$ cat src/rtl/cache_pkg.sv
// Shared request/state types for the LSU request buffer in front of the cache controller.
package cache_pkg;

    typedef enum logic {
        LSU_LOAD  = 1'b0,
        LSU_STORE = 1'b1
    } lsu_op_e;

    typedef struct packed {
        logic [31:0] addr;
        lsu_op_e     op;
    } lsu_req_t;

    typedef enum logic [1:0] {
        IDLE  = 2'd0,
        ISSUE = 2'd1,
        RESP  = 2'd2
    } lsu_state_e;

    function automatic logic is_misaligned(input logic [31:0] addr);
        return addr[1:0] != 2'b00;
    endfunction

endpackage

$ cat src/rtl/lsu_req_fifo.sv
// Synchronous FIFO of lsu_req_t; head is visible combinationally so the issue stage can
// copy it into its own flops without an extra read cycle.
module lsu_req_fifo
    import cache_pkg::*;
#(
    parameter int DEPTH = 4
) (
    input  logic                       clk,
    input  logic                       rst,
    input  logic                       push_i,
    input  lsu_req_t                   push_data_i,
    input  logic                       pop_i,
    output lsu_req_t                   head_o,
    output logic                       full_o,
    output logic                       empty_o,
    output logic [$clog2(DEPTH):0]     count_o
);

    localparam int PTR_W = $clog2(DEPTH);
    localparam logic [PTR_W-1:0] PTR_ONE  = PTR_W'(1);
    localparam logic [PTR_W:0]   CNT_ONE  = (PTR_W+1)'(1);
    localparam logic [PTR_W:0]   CNT_FULL = (PTR_W+1)'(DEPTH);

    lsu_req_t         mem_q [DEPTH];
    logic [PTR_W-1:0] wr_ptr_q, rd_ptr_q;
    logic [PTR_W:0]   count_q;
    logic             do_push, do_pop;

    assign full_o  = (count_q == CNT_FULL);
    assign empty_o = (count_q == '0);
    assign count_o = count_q;
    assign head_o  = mem_q[rd_ptr_q];

    assign do_push = push_i & ~full_o;
    assign do_pop  = pop_i & ~empty_o;

    always_ff @(posedge clk) begin
        if (do_push) begin
            mem_q[wr_ptr_q] <= push_data_i;
        end
    end

    // Pointers wrap naturally because DEPTH is a power of two.
    always_ff @(posedge clk or posedge rst) begin
        if (rst) begin
            wr_ptr_q <= '0;
            rd_ptr_q <= '0;
            count_q  <= '0;
        end else begin
            if (do_push) wr_ptr_q <= wr_ptr_q + PTR_ONE;
            if (do_pop)  rd_ptr_q <= rd_ptr_q + PTR_ONE;
            case ({do_push, do_pop})
                2'b10:   count_q <= count_q + CNT_ONE;
                2'b01:   count_q <= count_q - CNT_ONE;
                default: count_q <= count_q;
            endcase
        end
    end

endmodule

$ cat src/rtl/lsu_req_buffer.sv
// Buffers core load/store requests and issues them one at a time to the cache controller.
// Optional misaligned-address rejection is enabled by defining LSU_ALIGN_CHECK_EN.
module lsu_req_buffer
    import cache_pkg::*;
#(
    parameter int DATA_WIDTH = 11,
    parameter int FIFO_DEPTH = 4
) (
    input  logic                          clk,
    input  logic                          rst,
    input  logic                          core_req_valid,
    output logic                          core_req_ready,
    input  logic [31:0]                   core_req_addr,
    input  logic                          core_req_store,
    output logic                          core_rsp_valid,
    input  logic                          core_rsp_ready,
    output logic [DATA_WIDTH-1:0]         core_rsp_data,
    output logic                          core_rsp_err,
    output logic [31:0]                   address,
    output logic                          lsu_operator,
    output logic                          mem_enable,
    input  logic                          stall,
    input  logic [DATA_WIDTH-1:0]         read_data,
    output logic [$clog2(FIFO_DEPTH):0]   fifo_count
);

    lsu_state_e            state_q, state_d;
    lsu_req_t              head, push_req;
    logic                  fifo_full, fifo_empty;
    logic                  fifo_push, fifo_pop;
    logic                  load_head, head_bad;

    logic [31:0]           addr_q, addr_d;
    lsu_op_e               op_q, op_d;
    logic                  mem_en_q, mem_en_d;
    logic [DATA_WIDTH-1:0] rsp_data_q, rsp_data_d;
`ifdef LSU_ALIGN_CHECK_EN
    logic                  rsp_err_q, rsp_err_d;
`endif

    assign push_req  = '{addr: core_req_addr, op: lsu_op_e'(core_req_store)};
    assign fifo_push = core_req_valid & ~fifo_full;

    lsu_req_fifo #(
        .DEPTH (FIFO_DEPTH)
    ) u_fifo (
        .clk         (clk),
        .rst         (rst),
        .push_i      (fifo_push),
        .push_data_i (push_req),
        .pop_i       (fifo_pop),
        .head_o      (head),
        .full_o      (fifo_full),
        .empty_o     (fifo_empty),
        .count_o     (fifo_count)
    );

`ifdef LSU_ALIGN_CHECK_EN
    assign head_bad = is_misaligned(head.addr);
`else
    assign head_bad = 1'b0;
`endif

    always_ff @(posedge clk or posedge rst) begin
        if (rst) begin
            state_q <= IDLE;
        end else begin
            state_q <= state_d;
        end
    end

    // The entry stays in the FIFO while in flight; it is popped only on completion
    // (or immediately when rejected as misaligned).
    always_comb begin
        state_d    = state_q;
        addr_d     = addr_q;
        op_d       = op_q;
        mem_en_d   = mem_en_q;
        rsp_data_d = rsp_data_q;
`ifdef LSU_ALIGN_CHECK_EN
        rsp_err_d  = rsp_err_q;
`endif
        fifo_pop   = 1'b0;
        load_head  = 1'b0;
        case (state_q)
            IDLE: begin
                load_head = ~fifo_empty;
            end
            ISSUE: begin
                if (mem_en_q && !stall) begin
                    rsp_data_d = (op_q == LSU_STORE) ? '0 : read_data;
`ifdef LSU_ALIGN_CHECK_EN
                    rsp_err_d  = 1'b0;
`endif
                    mem_en_d   = 1'b0;
                    fifo_pop   = 1'b1;
                    state_d    = RESP;
                end
            end
            RESP: begin
                if (core_rsp_ready) begin
                    state_d   = IDLE;
                    load_head = ~fifo_empty;
                end
            end
            default: state_d = IDLE;
        endcase

        if (load_head) begin
            addr_d = head.addr;
            op_d   = head.op;
            if (head_bad) begin
                fifo_pop   = 1'b1;
                rsp_data_d = '0;
`ifdef LSU_ALIGN_CHECK_EN
                rsp_err_d  = 1'b1;
`endif
                state_d    = RESP;
            end else begin
                mem_en_d = 1'b1;
                state_d  = ISSUE;
            end
        end
    end

    always_ff @(posedge clk or posedge rst) begin
        if (rst) begin
            addr_q     <= '0;
            op_q       <= LSU_LOAD;
            mem_en_q   <= 1'b0;
            rsp_data_q <= '0;
`ifdef LSU_ALIGN_CHECK_EN
            rsp_err_q  <= 1'b0;
`endif
        end else begin
            addr_q     <= addr_d;
            op_q       <= op_d;
            mem_en_q   <= mem_en_d;
            rsp_data_q <= rsp_data_d;
`ifdef LSU_ALIGN_CHECK_EN
            rsp_err_q  <= rsp_err_d;
`endif
        end
    end

    always_comb begin
        core_req_ready = ~fifo_full;
        core_rsp_valid = (state_q == RESP);
        core_rsp_data  = rsp_data_q;
`ifdef LSU_ALIGN_CHECK_EN
        core_rsp_err   = rsp_err_q;
`else
        core_rsp_err   = 1'b0;
`endif
        address        = addr_q;
        lsu_operator   = op_q;
        mem_enable     = mem_en_q;
    end

endmodule

$ cat config.mk
export PLATFORM = ihp-sg13g2
export DESIGN_NAME = lsu_req_buffer
export DESIGN_NICKNAME = d
export VERILOG_FILES = /design/src/rtl/cache_pkg.sv /design/src/rtl/lsu_req_fifo.sv /design/src/rtl/lsu_req_buffer.sv
export SDC_FILE = /design/constraint.sdc
export NUM_CORES = 1
export LEC_CHECK = 0
export BUFFER_PORTS_ARGS = -buffer_cell sg13g2_buf_2
export CORE_MARGIN = 20
export CORE_UTILIZATION = 30
export CTS_CLUSTER_DIAMETER = 60
export DETAILED_ROUTE_END_ITERATION = 8
export GPL_ROUTABILITY_DRIVEN = 0
export GPL_TIMING_DRIVEN = 0
export PLACE_DENSITY = 0.51
export SYNTH_ARGS = -nofsm -noshare
export SYNTH_HDL_FRONTEND = slang
export SYNTH_SLANG_ARGS = --single-unit
$ cat constraint.sdc
create_clock -name clk -period 3.6 [get_ports clk]
set_clock_uncertainty 0.05 [all_clocks]
set_input_delay 0.72 -clock clk [delete_from_list [all_inputs] [get_ports clk]]
set_output_delay 0.72 -clock clk [all_outputs]
set_load 0.02 [all_outputs]
# Yosys cells after proc, flatten, opt, wreduce, memory -nomap -nowiden
# Memories as Yosys holds them, arrays and structs flattened. A register that Yosys moved wholly into a read port is not among the register bits.
# Cells that the tools add are included.
dict set report word_totals {
  register_bits 21
  mem_bits_rw 132
  inputBits 49
  output_inout_bits 51
  word_cells 49
  n_memories 1
}
dict set report op_classes {
  n_addsub 4
  eq_ne 8
  mux 15
  bitwise_logic 5
  n_reduce_logical 10
}
# memory depth word_bits rd rd_clocked_by_memory_dff wr line
set mem_list {}
lappend mem_list {u_fifo.mem_q 4 33 1 1 1 lsu_req_fifo.sv:24} ;# lsu_req_t mem_q [DEPTH];
# cell n
set op_table {}
lappend op_table {{$mux W11} 1}
lappend op_table {{$mux W1} 8}
lappend op_table {{$mux W2} 3}
lappend op_table {{$pmux W2 S3} 1}
lappend op_table {{$pmux W3 S2} 1}
lappend op_table {{$reduce_bool A2 Y1} 3}
lappend op_table {{$add A2 B1 Y2 const B} 2}
lappend op_table {{$eq A2 B1 Y1 const B} 2}
lappend op_table {{$eq A2 B2 Y1 const B} 2}
lappend op_table {{$reduce_and A2 Y1} 2}
lappend op_table {{$add A3 B1 Y3 const B} 1}
lappend op_table {{$and A1 B1 Y1} 3}
lappend op_table {{$eq A3 B3 Y1 const B} 1}
lappend op_table {{$logic_not A3 Y1} 1}
lappend op_table {{$ne A3 B1 Y1 const B} 1}
lappend op_table {{$ne A3 B3 Y1 const B} 1}
lappend op_table {{$reduce_and A3 Y1} 1}
lappend op_table {{$sub A3 B1 Y3 const B} 1}
lappend op_table {{$logic_not A2 Y1} 1}
lappend op_table {{$ne A2 B2 Y1 const B} 1}
lappend op_table {{$not A1 Y1} 2}
lappend op_table {{$pmux W1 S2} 1}
lappend op_table {{$logic_and A1 B1 Y1} 1}
lappend op_table {{$logic_not A1 Y1} 1}

# Longest topological paths before layout
# Gate-level depths: netlist (run 1).
dict set report depth {
  ltp_word 7
  mapped_depth 7
  ltp_nobuf 4
}

# By module
# A second synthesis (run 1) with hierarchy kept.
dict set report unflattened {
  hier_cells 497
  hier_area_um2 15177.5
}
# module instances cells_per_inst area_each_um2 seq_area_each_um2
set modules_own_cells {}
lappend modules_own_cells {lsu_req_fifo 1 373 11715.6 6809.4}
lappend modules_own_cells {lsu_req_buffer 1 124 3461.9 2302.5}

# Worst setup path before layout (run 1)
# No wires, ideal clock.
dict set report synth_timing {
  path_type {input to register}
  startpoint {in core_req_valid}
  endpoint {mem u_fifo.mem_q[3][10] in the netlist's numbering}
  setup_time_ns 0.122
  t_arrival_ns 1.336
  required_ns 3.428
  path_slack_ns 2.092
  cell_stages 6
  cell_sequence {inv_1 > a21oi_2 > and3_1 > buf_8 > buf_16 > mux2_1}
}
dict set report synth_via {
  elab_chain_len 4
}
# item line
set synth_lines {}
lappend synth_lines {{from (decl)} lsu_req_buffer.sv:11} ;# input logic core_req_valid,
lappend synth_lines {{$and A1 B1 Y1} lsu_req_buffer.sv:42} ;# assign fifo_push = core_req_valid & ~fifo_full;
lappend synth_lines {{$and A1 B1 Y1} lsu_req_fifo.sv:34} ;# assign do_push = push_i & ~full_o;
lappend synth_lines {{$mux W1} lsu_req_fifo.sv:38} ;# if (do_push) begin
lappend synth_lines {{$mux W1 (implied by the code)} lsu_req_fifo.sv:39} ;# mem_q[wr_ptr_q] <= push_data_i;
lappend synth_lines {{to (decl)} lsu_req_fifo.sv:24}
# Every way passes these cells.

# Final worst setup path (run 1)
dict set report layout_timing {
  startpoint {reg u_fifo.count_q[1], in the netlist u_fifo.count_o[1]}
  endpoint {out core_req_ready}
}
dict set report layout_via {
  elab_chain_len 2
}
# item line
set layout_lines {}
lappend layout_lines {{from (decl)} lsu_req_fifo.sv:26} ;# logic [PTR_W:0] count_q;
lappend layout_lines {{from (signal assigned)} lsu_req_fifo.sv:53} ;# 2'b10: count_q <= count_q + CNT_ONE;
lappend layout_lines {{from (signal assigned)} lsu_req_fifo.sv:54} ;# 2'b01: count_q <= count_q - CNT_ONE;
lappend layout_lines {{from (signal assigned)} lsu_req_fifo.sv:55} ;# default: count_q <= count_q;
lappend layout_lines {{$eq A3 B3 Y1} lsu_req_fifo.sv:29} ;# assign full_o = (count_q == CNT_FULL);
lappend layout_lines {{$not A1 Y1} lsu_req_buffer.sv:147} ;# core_req_ready = ~fifo_full;
lappend layout_lines {{to (decl)} lsu_req_buffer.sv:12} ;# output logic core_req_ready,
# Every way passes these cells.

==> results of run 1 <==
metrics by stage:
stage / util / worst slack, ns / cells / power (mW)
after floorplan: - / 1.676 / 637 / 6.580
after global placement: 0.3439 / 0.8483 / 735 / 7.232
after detailed placement: 0.3491 / 1.500 / 770 / 7.391
after CTS: 0.3805 / 1.864 / 825 / 9.380
after global routing: 0.3805 / 1.811 / 825 / 9.711
final: 0.3805 / 1.887 / 825 / 9.273
cell type report:
| cell class | count | share of cell area |
|---|---|---|
| flip-flops and latches | 186 | 0.4894 |
| multi-input cells | 279 | 0.2696 |
| clock buffers | 49 | 0.08079 |
| repair buffers | 133 | 0.06140 |
| tie cells | 133 | 0.05185 |
| plain buffers | 35 | 0.04405 |
| clock inverters | 6 | 0.001754 |
| inverters | 4 | 0.001169 |
sequential cells by signal, summed over array words and instances (netlist names):
| name | flops |
|---|---|
| u_fifo.mem_q | 132 |
| state_q | 2 |
| core_rsp_data | 11 |
| u_fifo.wr_ptr_q | 2 |
| u_fifo.rd_ptr_q | 2 |
| u_fifo.count_o | 3 |
| lsu_operator | 1 |
| mem_enable | 1 |
| address | 32 |
worst max-delay path, delay by kind of cell, from the launching register on:
kind | cells | cell delay, ns
flip-flops | 1 | 0.21
buffers and inverters | 2 | 0.20
AND/OR/NAND/NOR | 2 | 0.17
report_power, final:
| group | total [mW] | internal (mW) | switching (mW) |
|---|---|---|---|
| Clock | 1.96 | 1.32 | 0.639 |
| Sequential | 4.63 | 4.26 | 0.370 |
| Combinational | 2.68 | 1.65 | 1.03 |
| Total | 9.27 | 7.23 | 2.04 |
logic make-up (layout without fill, tap and decap cells):
group | Yosys count | in the layout
flops | 186 | 186
compound gates | 21 | 21
mux | 198 | 198
simple gates | 56 | 56
other cells | 2 | 133
buf+inv | 39 | 227
xor+xnor | 4 | 4
worst min path at each step:
stage	start	endpoint	cells past startpoint
2_1_floorplan	u_fifo.wr_ptr_q[1]	u_fifo.wr_ptr_q[1]	1
3_3_place_gp	core_rsp_data[7]	core_rsp_data[7]	2
3_5_place_dp	core_rsp_data[5]	core_rsp_data[5]	2
4_1_cts	core_rsp_data[5]	core_rsp_data[5]	2
5_1_grt	core_rsp_data[4]	core_rsp_data[4]	2
6_report	core_rsp_data[4]	core_rsp_data[4]	2
layer usage:
layer | vias to the layer above | track usage
Metal1 | 2536 | -
Metal2 | 2209 | 0.1389
Metal3 | 19 | 0.09294
Metal4 | 0 | 0
Metal5 | - | 0
cells in the mapped netlist, drive strengths merged (2+ instances only):
master / instances
dfrbpq: 186
mux2: 165
buf: 35
mux4: 33
nand2: 19
nand2b: 16
o21ai: 12
nor2: 5
a21oi: 4
inv: 4
nor2b: 4
a21o: 3
nand3: 3
nor3: 3
and2: 2
and3: 2
nand3b: 2
xnor2: 2
xor2: 2
==> out/results.ini, run 1 <==
[clock_network]
cts_resized = 0
cts_setup_buffers = 0
cts.sinks = 186
cts_buffers = 49
clockBufferDepth = 3
clk_latency_ns = 0.37
path_clk_slew_ns = 0.03
cts_root_buffer = buf_8
h-tree-depth = 5
hold_buffers = 0
cts_tree = built

[drt]
post_drt_wl_per_cell_um = 35.20
drt_iter0_drc = 122
postRouteAntennaNets = 0
drtPass1Iterations = 4
drc_errors = 0
wirelength_um = 29040
vias_per_cell = 5.775
wl_metal3_um = 13250
wl_metal2_um = 15690
routed.top_layer = Metal4
metal4_length_um = 96
vias = 4764

[setup_path]
critPathSlowestCell = dfrbpq_1
path_max_fanout = 7
cp.required_ns = 2.83
worstSetupEndpoint = core_req_ready
cpPeakStageDelay_ns = 0.21
ff2ff_path_depth = 8
startpoint_type = register
rr_startpoint = u_fifo.count_o[1]
cp-end-kind = primary output
path_class = reg2out
startpoint = u_fifo.count_o[1]
critPathArrivalTime_ns = 0.94
path_cells = buf_16, nor2_2, nand2_1, buf_2
r2r_setup_slack_ns = 2.01
reg2reg_to = u_fifo.mem_q[3][30]

[synth]
synth_area_leaders = dfrbpq_1 61%, mux2_1 20%, mux4_1 8.4%, buf_16 3.0%, buf_8 1.4%
synth_simple_gate_area_frac = 0.03269
avgSynthCellArea_um2 = 29.62
synth.distinct_cells = 31
synth_compound_area_frac = 0.01428
ys_warn_count = 1
synth_largest_area_cell = dfrbpq_1
ys.flop_type = dfrbpq_1
synth_comb_area_leader = multiplexers
synth_xor_area_frac = 0.003874
syn_inst = 506
ys_ff_latch = 186
ys_seq_area_frac = 0.6080
syn_area_mm2 = 0.01499
synth_mux_area_frac = 0.2840
synth_top_area_frac = 0.6080

[power_and_ir_drop]
p_per_area_mw_per_mm2 = 498.1
ir_drop_mv = 6.668
p_leak_nw = 2042

[cells_and_area]
areaGrowthSynthToFinish_pct = 24.23
drive_gt1_frac = 0.2206
regArea_mm2 = 0.009112
multi_input_area_mm2 = 0.005019
antennaDiodeCount = 0
stdcell_area_mm2 = 0.01862
nNetsFinal = 870
fill_cells = 2924
final_cell_mix = 186 x dfrbpq_1, 162 x mux2_1, 132 x tiehi
final_common_cell = dfrbpq_1

[sta]
min_period_over_period = 0.4759
slew-limit-headroom = 0.8000
holdWs_ns = 0.2331
drv_fanout = 1
timing.fmax_mhz = 583.7
finalMaxSlewViolations = 0
rsz0062_at_grt = no
finalSetupViolCount = 0
fin_setup_tns_ns = 0
worstMarginPinSlew_ns = 0.5016
final.min_clock_period_ns = 1.713
hold_viol_final = 0

[grt]
grt_pass1_vias = 5416
grt_first_pass_wirelength_um = 43480
gr-usage-all-layers = 0.05677
grt_overflow = 0
grt_max_degree = 17
antenna_found_initial = 0

[status]
violations = fanout limit
outcome = finished, violations left

[min_path]
min_path_type = reg2reg

[placement]
place_hpwl_um = 22100
io_buffers = 98
placed_area_mm2 = 0.01708

[floorplanning]
nWellTaps = 0
die_area_mm2 = 0.06944
die_h_um = 263.5
core-area_mm2 = 0.04893
fp.dieW_um = 263.5
start_util = 0.3063
ios = 100
rows = 58

[run]
maxCapViolations = 0

Note: power is estimated with default switching activity, not from simulation.
==> inputs of run 2 (changes only) <==
ABC_AREA = 1   (was not set)
PLACE_DENSITY = 0.53   (was 0.51)
clock period = 1.5 ns   (was 3.6 ns; I/O delays follow)
==> run 2 against run 1 <==
  * The flow still finishes with violations (fanout limit)
  * First-iteration DRC count up 100%
  * Final cell count up 49%
  * Sequential share of layout area down 2.3 points
  * Core utilization up 0.47 points
  * Sequential cell count unchanged
  * Clock power up 140%
  * Worst setup slack worse by 1.8 ns
  * Critical path depth up 6
==> out/results.ini, run 2 <==
[synth]
synth_top_area_frac = 0.5857  ; -0.02234
ys_warn_count = 1  ; unchanged
netlist_top_cells_count = 213 x nand2_1, 186 x dfrbpq_1, 181 x o21ai_1
yosysMostFrequentCell = nand2_1
syn_inst = 877  ; +73%
avgSynthCellArea_um2 = 17.74  ; -40%
synth_largest_area_cell = dfrbpq_1
synth_area_leaders = dfrbpq_1 59%, o21ai_1 11%, nand2_1 9.9%, a21o_1 5.5%, a21oi_1 4.0%
ys_ff_latch = 186  ; unchanged
synth.distinct_cells = 23  ; -26%
syn_area_mm2 = 0.01556  ; +3.8%
ys.flop_type = dfrbpq_1
ys_seq_area_frac = 0.5857  ; -0.02234

[grt]
gr-usage-all-layers = 0.06651  ; +0.009741
grt_first_pass_wirelength_um = 54100  ; +24%
antenna_found_initial = 0  ; unchanged
grt_max_degree = 17  ; unchanged
grt_overflow = 0  ; unchanged
grt_pass1_vias = 7353  ; +36%

[setup_path]
path_class = reg2reg
startpoint_type = register
cp-end-kind = register
reg2reg_to = u_fifo.mem_q[2][16]
startpoint = u_fifo.count_o[1]
cpPeakStageDelay_ns = 0.21  ; about the same
critPathArrivalTime_ns = 1.58  ; +0.64 ns
rr_startpoint = u_fifo.count_o[1]
path_cells = nor2_2, a21oi_2, nand3_1, buf_4, buf_16, buf_4, buf_8, buf_2, nand2_1, o21ai_1
r2r_setup_slack_ns = 0.10  ; -1.91 ns
cp.required_ns = 1.68  ; -1.15 ns
crit_top_cell = buf_4
worstSetupEndpoint = u_fifo.mem_q[2][16]
path_max_fanout = 8  ; +1
critPathSlowestCell = dfrbpq_1
ff2ff_path_depth = 10  ; +2

[clock_network]
cts_tree = built
h-tree-depth = 5  ; unchanged
hold_buffers = 0  ; unchanged
clk_latency_ns = 0.37  ; about the same
clockBufferDepth = 3  ; unchanged
cts_root_buffer = buf_8
cts_buffers = 49  ; unchanged
path_clk_slew_ns = 0.03  ; about the same
cts.sinks = 186  ; unchanged

[power_and_ir_drop]
ir_drop_mv = 70.36  ; +960%
p_per_area_mw_per_mm2 = 1115  ; +120%
p_leak_nw = 2058  ; +0.81%
power_mw = 21.79  ; +130%

[placement]
place_hpwl_um = 27740  ; +25%
io_buffers = 98  ; unchanged
placed_area_mm2 = 0.01790  ; +4.8%

[drt]
drtPass1Iterations = 4  ; unchanged
wl_metal2_um = 18760  ; +20%
vias_per_cell = 5.473  ; -5.2%
vias = 6743  ; +42%
wl_metal3_um = 16930  ; +28%
metal4_length_um = 577  ; +500%
post_drt_wl_per_cell_um = 29.44  ; -16%
drc_errors = 0  ; unchanged
drt_iter0_drc = 247  ; +100%
wirelength_um = 36270  ; +25%
postRouteAntennaNets = 0  ; unchanged

[run]
maxCapViolations = 0  ; unchanged

[sta]
finalMaxSlewViolations = 0  ; unchanged
drv_fanout = 1  ; unchanged
min_period_over_period = 0.9318
final.min_clock_period_ns = 1.398
rsz0062_at_grt = no
slew-limit-headroom = 0.8691  ; +0.06910
finalSetupViolCount = 0  ; unchanged
timing.fmax_mhz = 715.4
worstMarginPinSlew_ns = 0.3283  ; -0.1732 ns
hold_viol_final = 0  ; unchanged

[cells_and_area]
nNetsFinal = 1277  ; +47%
antennaDiodeCount = 0  ; unchanged
largest-register = u_fifo.mem_q
largest_reg_flops = 132  ; unchanged
final_util = 0.3852  ; +0.004722
stdcell_area_mm2 = 0.01954  ; +5.0%
final_cell_mix = 213 x nand2_1, 185 x dfrbpq_1, 181 x o21ai_1
areaGrowthSynthToFinish_pct = 25.62
final_common_cell = nand2_1
drive_gt1_frac = 0.1883  ; -0.03229

[floorplanning]
start_util = 0.3066  ; +0.0003561
die_area_mm2 = 0.07168  ; +3.2%
die_h_um = 267.7  ; +1.6%
fp.dieW_um = 267.7  ; +1.6%
rows = 59  ; +1.7%
core-area_mm2 = 0.05074  ; +3.7%
ios = 100  ; unchanged
nWellTaps = 0  ; unchanged

[min_path]
min_path_type = in2reg

[status]
outcome = finished, violations left
violations = fanout limit

[run 2: cell types whose count changed in the layout (fill, tap and decap cells not counted), moves of 14 or more]
cell,before,now
buf_4,4,26
nand2b_1,16,1
a21oi_1,3,69
o21ai_1,12,181
buf_8,42,56
a21o_1,3,67
mux4_1,33,0
buf_1,42,62
mux2_1,162,0
buf_2,103,122
inv_1,10,61
nand2_1,19,213
[run 2: layout make-up]
cell class	count	area [um2]
inverters	58	321.1
clock inverters	6	32.66
flip-flops and latches	186	9114
repair buffers	169	1495
tie cells	133	965.3
clock buffers	49	1504
multi-input cells	564	4995
fillers	3235	31200
plain buffers	67	1118
[run 2: what timing repair did]
action,CTS,global route
setup endpoints to repair,104,101
pin swaps,1,2
gates resized for setup,23,10
setup buffers,1,1
[run 2: worst min-delay path by stage]
stage / depth (start not counted) / from / end
finish: 3 / read_data[1] / core_rsp_data[1]
global route: 3 / read_data[7] / core_rsp_data[7]
CTS: 3 / read_data[1] / core_rsp_data[1]
detailed placement: 2 / address[14] / address[14]
global placement: 2 / u_fifo.mem_q[2][0] / u_fifo.mem_q[2][0]
floorplan: 2 / u_fifo.mem_q[2][2] / u_fifo.mem_q[2][2]
[run 2: worst max-delay path, delay by kind of cell (launching register included)]
kind / cells / cell delay [ns]
buf+inv: 5 / 0.55
flops: 1 / 0.21
compound gates: 2 / 0.18
simple gates: 3 / 0.27
[run 2: stage by stage]
step           hold slack, ns  instances  TNS [ns]  setup slack [ns]
2_1_floorplan          0.2167       1008         0            0.4529
3_3_place_gp           0.2268       1106         0           0.01383
3_5_place_dp           0.2299       1175    -19.41           -0.2914
4_1_cts               0.01829       1231         0          0.006629
5_1_grt               0.01363       1232         0         0.0001344
6_report              0.04719       1232         0            0.1022
[run 2: layer usage]
layer | vias to the layer above | GRT usage | share of wire
Metal1 | 3635 | - | -
Metal2 | 3035 | 0.1546 | 0.52
Metal3 | 73 | 0.1135 | 0.47
Metal4 | 0 | 0.002151 | 0.016
Metal5 | - | 0 | 0
[run 2: report_power, final]
group	switching [mW]	internal [mW]	total, mW
clock network	1.59	3.18	4.77
registers	0.726	9.91	10.6
logic	3.70	2.68	6.38
[run 2: cell families after synthesis]
kind of cell | after synthesis | synth area share
compound gates | 318 | 0.2014
flops | 186 | 0.5857
xor+xnor | 4 | 0.003732
buf+inv | 125 | 0.09236
other cells | 2 | 0.0009329
simple gates | 242 | 0.1159
==> inputs of run 3 (changes only) <==
BUFFER_PORTS_ARGS = not set   (was -buffer_cell sg13g2_buf_2)
DONT_BUFFER_PORTS = 1   (was not set)
PLACE_DENSITY = 0.51   (was 0.53)
REMOVE_ABC_BUFFERS = 1   (was not set)
SYNTH_HIERARCHICAL = 1   (was not set)
==> run 3 against run 2 <==
  * Area after synthesis is 0.90% lower
  * Worst setup slack lost 0.0028 ns
  * Sequential share of layout area is 2.5 points higher
  * Combinational power shrank 17%
  * Final area down 4.9%
  * The flow still finishes with violations (fanout limit)
  * Global-route usage is 0.16 points lower
  * Non-clock buffer count down 113
  * Routed wire length down 3.4%
  * Final cell count down 4.7%
==> out/results.ini, run 3 <==
[status]
violations = fanout limit
outcome = finished, violations left

[floorplanning]
nWellTaps = 0  ; unchanged
ios = 100  ; unchanged
rows = 59  ; unchanged
core-area_mm2 = 0.05042  ; -0.63%
fp.dieW_um = 266.7  ; -0.38%
die_area_mm2 = 0.07113  ; -0.76%
start_util = 0.3058  ; -0.0008179
die_h_um = 266.7  ; -0.38%

[synth]
ys_warn_count = 4  ; +3
synth_largest_area_cell = dfrbpq_1
avgSynthCellArea_um2 = 16.54  ; -6.7%
syn_area_mm2 = 0.01542  ; -0.90%
ys.flop_type = dfrbpq_1
synth_area_leaders = dfrbpq_1 59%, nand2_1 14%, o21ai_1 7.9%, a21oi_1 4.0%, nand3_1 2.8%
synth.distinct_cells = 21  ; -8.7%
netlist_top_cells_count = 296 x nand2_1, 186 x dfrbpq_1, 135 x o21ai_1
yosysMostFrequentCell = nand2_1
synth_top_area_frac = 0.5910  ; +0.005354
ys_seq_area_frac = 0.5910  ; +0.005354
ys_ff_latch = 186  ; unchanged
syn_inst = 932  ; +6.3%

[sta]
min_period_over_period = 0.9337  ; +0.001834
slew-limit-headroom = 0.8818  ; +0.01275
final.min_clock_period_ns = 1.401  ; +0.002751 ns
hold_viol_final = 0  ; unchanged
finalMaxSlewViolations = 0  ; unchanged
worstMarginPinSlew_ns = 0.2964  ; -0.03196 ns
timing.fmax_mhz = 714.0  ; -0.20%
drv_fanout = 1  ; unchanged
finalSetupViolCount = 0  ; unchanged

[clock_network]
path_clk_slew_ns = 0.03  ; about the same
cts_root_buffer = buf_8
clk_latency_ns = 0.37  ; about the same
cts_tree = built
hold_buffers = 0  ; unchanged
h-tree-depth = 5  ; unchanged
cts.sinks = 186  ; unchanged
clockBufferDepth = 3  ; unchanged
cts_buffers = 49  ; unchanged

[drt]
drt_iter0_drc = 354  ; +43%
postRouteAntennaNets = 0  ; unchanged
vias = 6857  ; +1.7%
post_drt_wl_per_cell_um = 29.86  ; +1.4%
drc_errors = 0  ; unchanged
drtPass1Iterations = 4  ; unchanged
vias_per_cell = 5.841  ; +6.7%
wirelength_um = 35050  ; -3.4%

[cells_and_area]
final_cells = 1174  ; -4.7%
antennaDiodeCount = 0  ; unchanged
areaGrowthSynthToFinish_pct = 20.50
largest_reg_flops = 132  ; unchanged
drive_gt1_frac = 0.1175  ; -0.07076
final_util = 0.3685  ; -0.01669
nNetsFinal = 1219  ; -4.5%
largest-register = u_fifo/mem_q
final_cell_mix = 294 x nand2_1, 181 x dfrbpq_1, 135 x o21ai_1
final_common_cell = nand2_1

[power_and_ir_drop]
p_leak_nw = 2090  ; +1.6%
p_per_area_mw_per_mm2 = 1140  ; +2.3%
ir_drop_mv = 25.65  ; -64%

[setup_path]
critPathArrivalTime_ns = 1.59  ; about the same
ff2ff_path_depth = 10  ; unchanged
r2r_setup_slack_ns = 0.1  ; about the same
cp-end-kind = register
cp.required_ns = 1.69  ; about the same
reg2reg_to = u_fifo/mem_q[1][0]
startpoint_type = register
rr_startpoint = u_fifo/count_o[1]
path_class = reg2reg
path_max_fanout = 8  ; unchanged

[grt]
grt_overflow = 0  ; unchanged
grt_max_degree = 17  ; unchanged
grt_first_pass_wirelength_um = 52390  ; -3.2%
antenna_found_initial = 0  ; unchanged
grt_pass1_vias = 7137  ; -2.9%
gr-usage-all-layers = 0.06487  ; -0.001633

[min_path]
hp-start = stall
hold_depth = 2  ; -1
hold_end = state_q[0]
min_path_type = in2reg

[run]
maxCapViolations = 0  ; unchanged

[placement]
io_buffers = 0  ; -100%
placed_cells = 1106  ; -5.9%
place_hpwl_um = 26150  ; -5.7%

## run 3: cell types whose count changed in the layout (fill, tap and decap cells not counted), sizes merged, moves of 4 or more
cell / previous run / this run
nand2: 216 / 302
nor2: 8 / 18
buf: 285 / 172
nand3: 15 / 48
a22oi: 0 / 33
a21o: 67 / 0
inv: 64 / 68
o21ai: 181 / 135
## run 3: cell type report
cell class	instances	area [um2]
Inverter	62	348.4
Clock inverter	6	32.66
Tie cell	133	965.3
Fill cell	3201	31840
Timing Repair Buffer	123	1466
Sequential cell	186	9121
Clock buffer	49	1504
Multi-Input combinational cell	615	5142
## run 3: how the worst max path moves through the flow
| stage | from | to | slack [ns] |
|---|---|---|---|
| floorplan | u_fifo/count_o[1] | u_fifo/mem_q[0][0] | -0.94 |
| global placement | u_fifo/count_o[1] | u_fifo/mem_q[2][23] | -2.48 |
| detailed placement | u_fifo/count_o[1] | u_fifo/mem_q[2][19] | -0.57 |
| CTS | u_fifo/count_o[1] | u_fifo/mem_q[3][10] | 0.002 |
| global route | u_fifo/count_o[1] | u_fifo/mem_q[2][0] | -0.009 |
| finish | u_fifo/count_o[1] | u_fifo/mem_q[1][0] | 0.1 |
## run 3: kinds of logic (layout without fill, tap and decap cells)
family                 Yosys count  in the layout  synth area share
other                            2            133         0.0009415
flip-flops                     186            186            0.5910
AO/OA/AOI/OAI                  236            236            0.1427
buffers and inverters          129            240           0.07567
AND/OR/NAND/NOR                373            373            0.1841
XOR/XNOR                         6              6          0.005649
## run 3: power breakdown
part	total, mW	switching, mW	internal (mW)
Combinational	5.32	3.22	2.10
Sequential	11.1	1.15	9.92
Clock	4.79	1.61	3.18
Total	21.2	5.98	15.2
## run 3: what timing repair did
| action | CTS | global route |
|---|---|---|
| endpoints found under the setup margin | 167 | 125 |
| gates resized for setup | 81 | 53 |
| gates cloned | 0 | 0 |
| setup buffers | 9 | 9 |
| pin swaps | 6 | 7 |
## run 3: critical path: stages, from the launching register on
cell and delay [ns]:
dfrbpq_2 0.24, nor2_2 0.08, nand2_2 0.04, inv_2 0.03
nor2b_2 0.07, nand2_2 0.08, nor2_2 0.11, nand2_2 0.13
buf_1 0.18, buf_2 0.16, o21ai_1 0.10
## run 3: through the flow
stage                     TNS (ns)  setup WS (ns)  power [mW]  instance area [um2]  hold slack [ns]
after global routing      -0.02743      -0.008909       22.39                18580         0.009474
after global placement     -298.05         -2.476       15.49                15540           0.2211
after detailed placement    -51.92        -0.5734       15.86                16340           0.2277
after floorplan             -86.82        -0.9407       13.83                15540           0.2105
after CTS                        0       0.002153       21.01                18190         0.005115
final                            0        0.09949       21.18                18580          0.03513
## run 3: layer usage
layer	track usage	wire (um)	up-vias
Metal1	-	-	3557
Metal2	0.1561	18060	3190
Metal3	0.1068	16030	110
Metal4	0.001746	956	0
Metal5	0	0	-
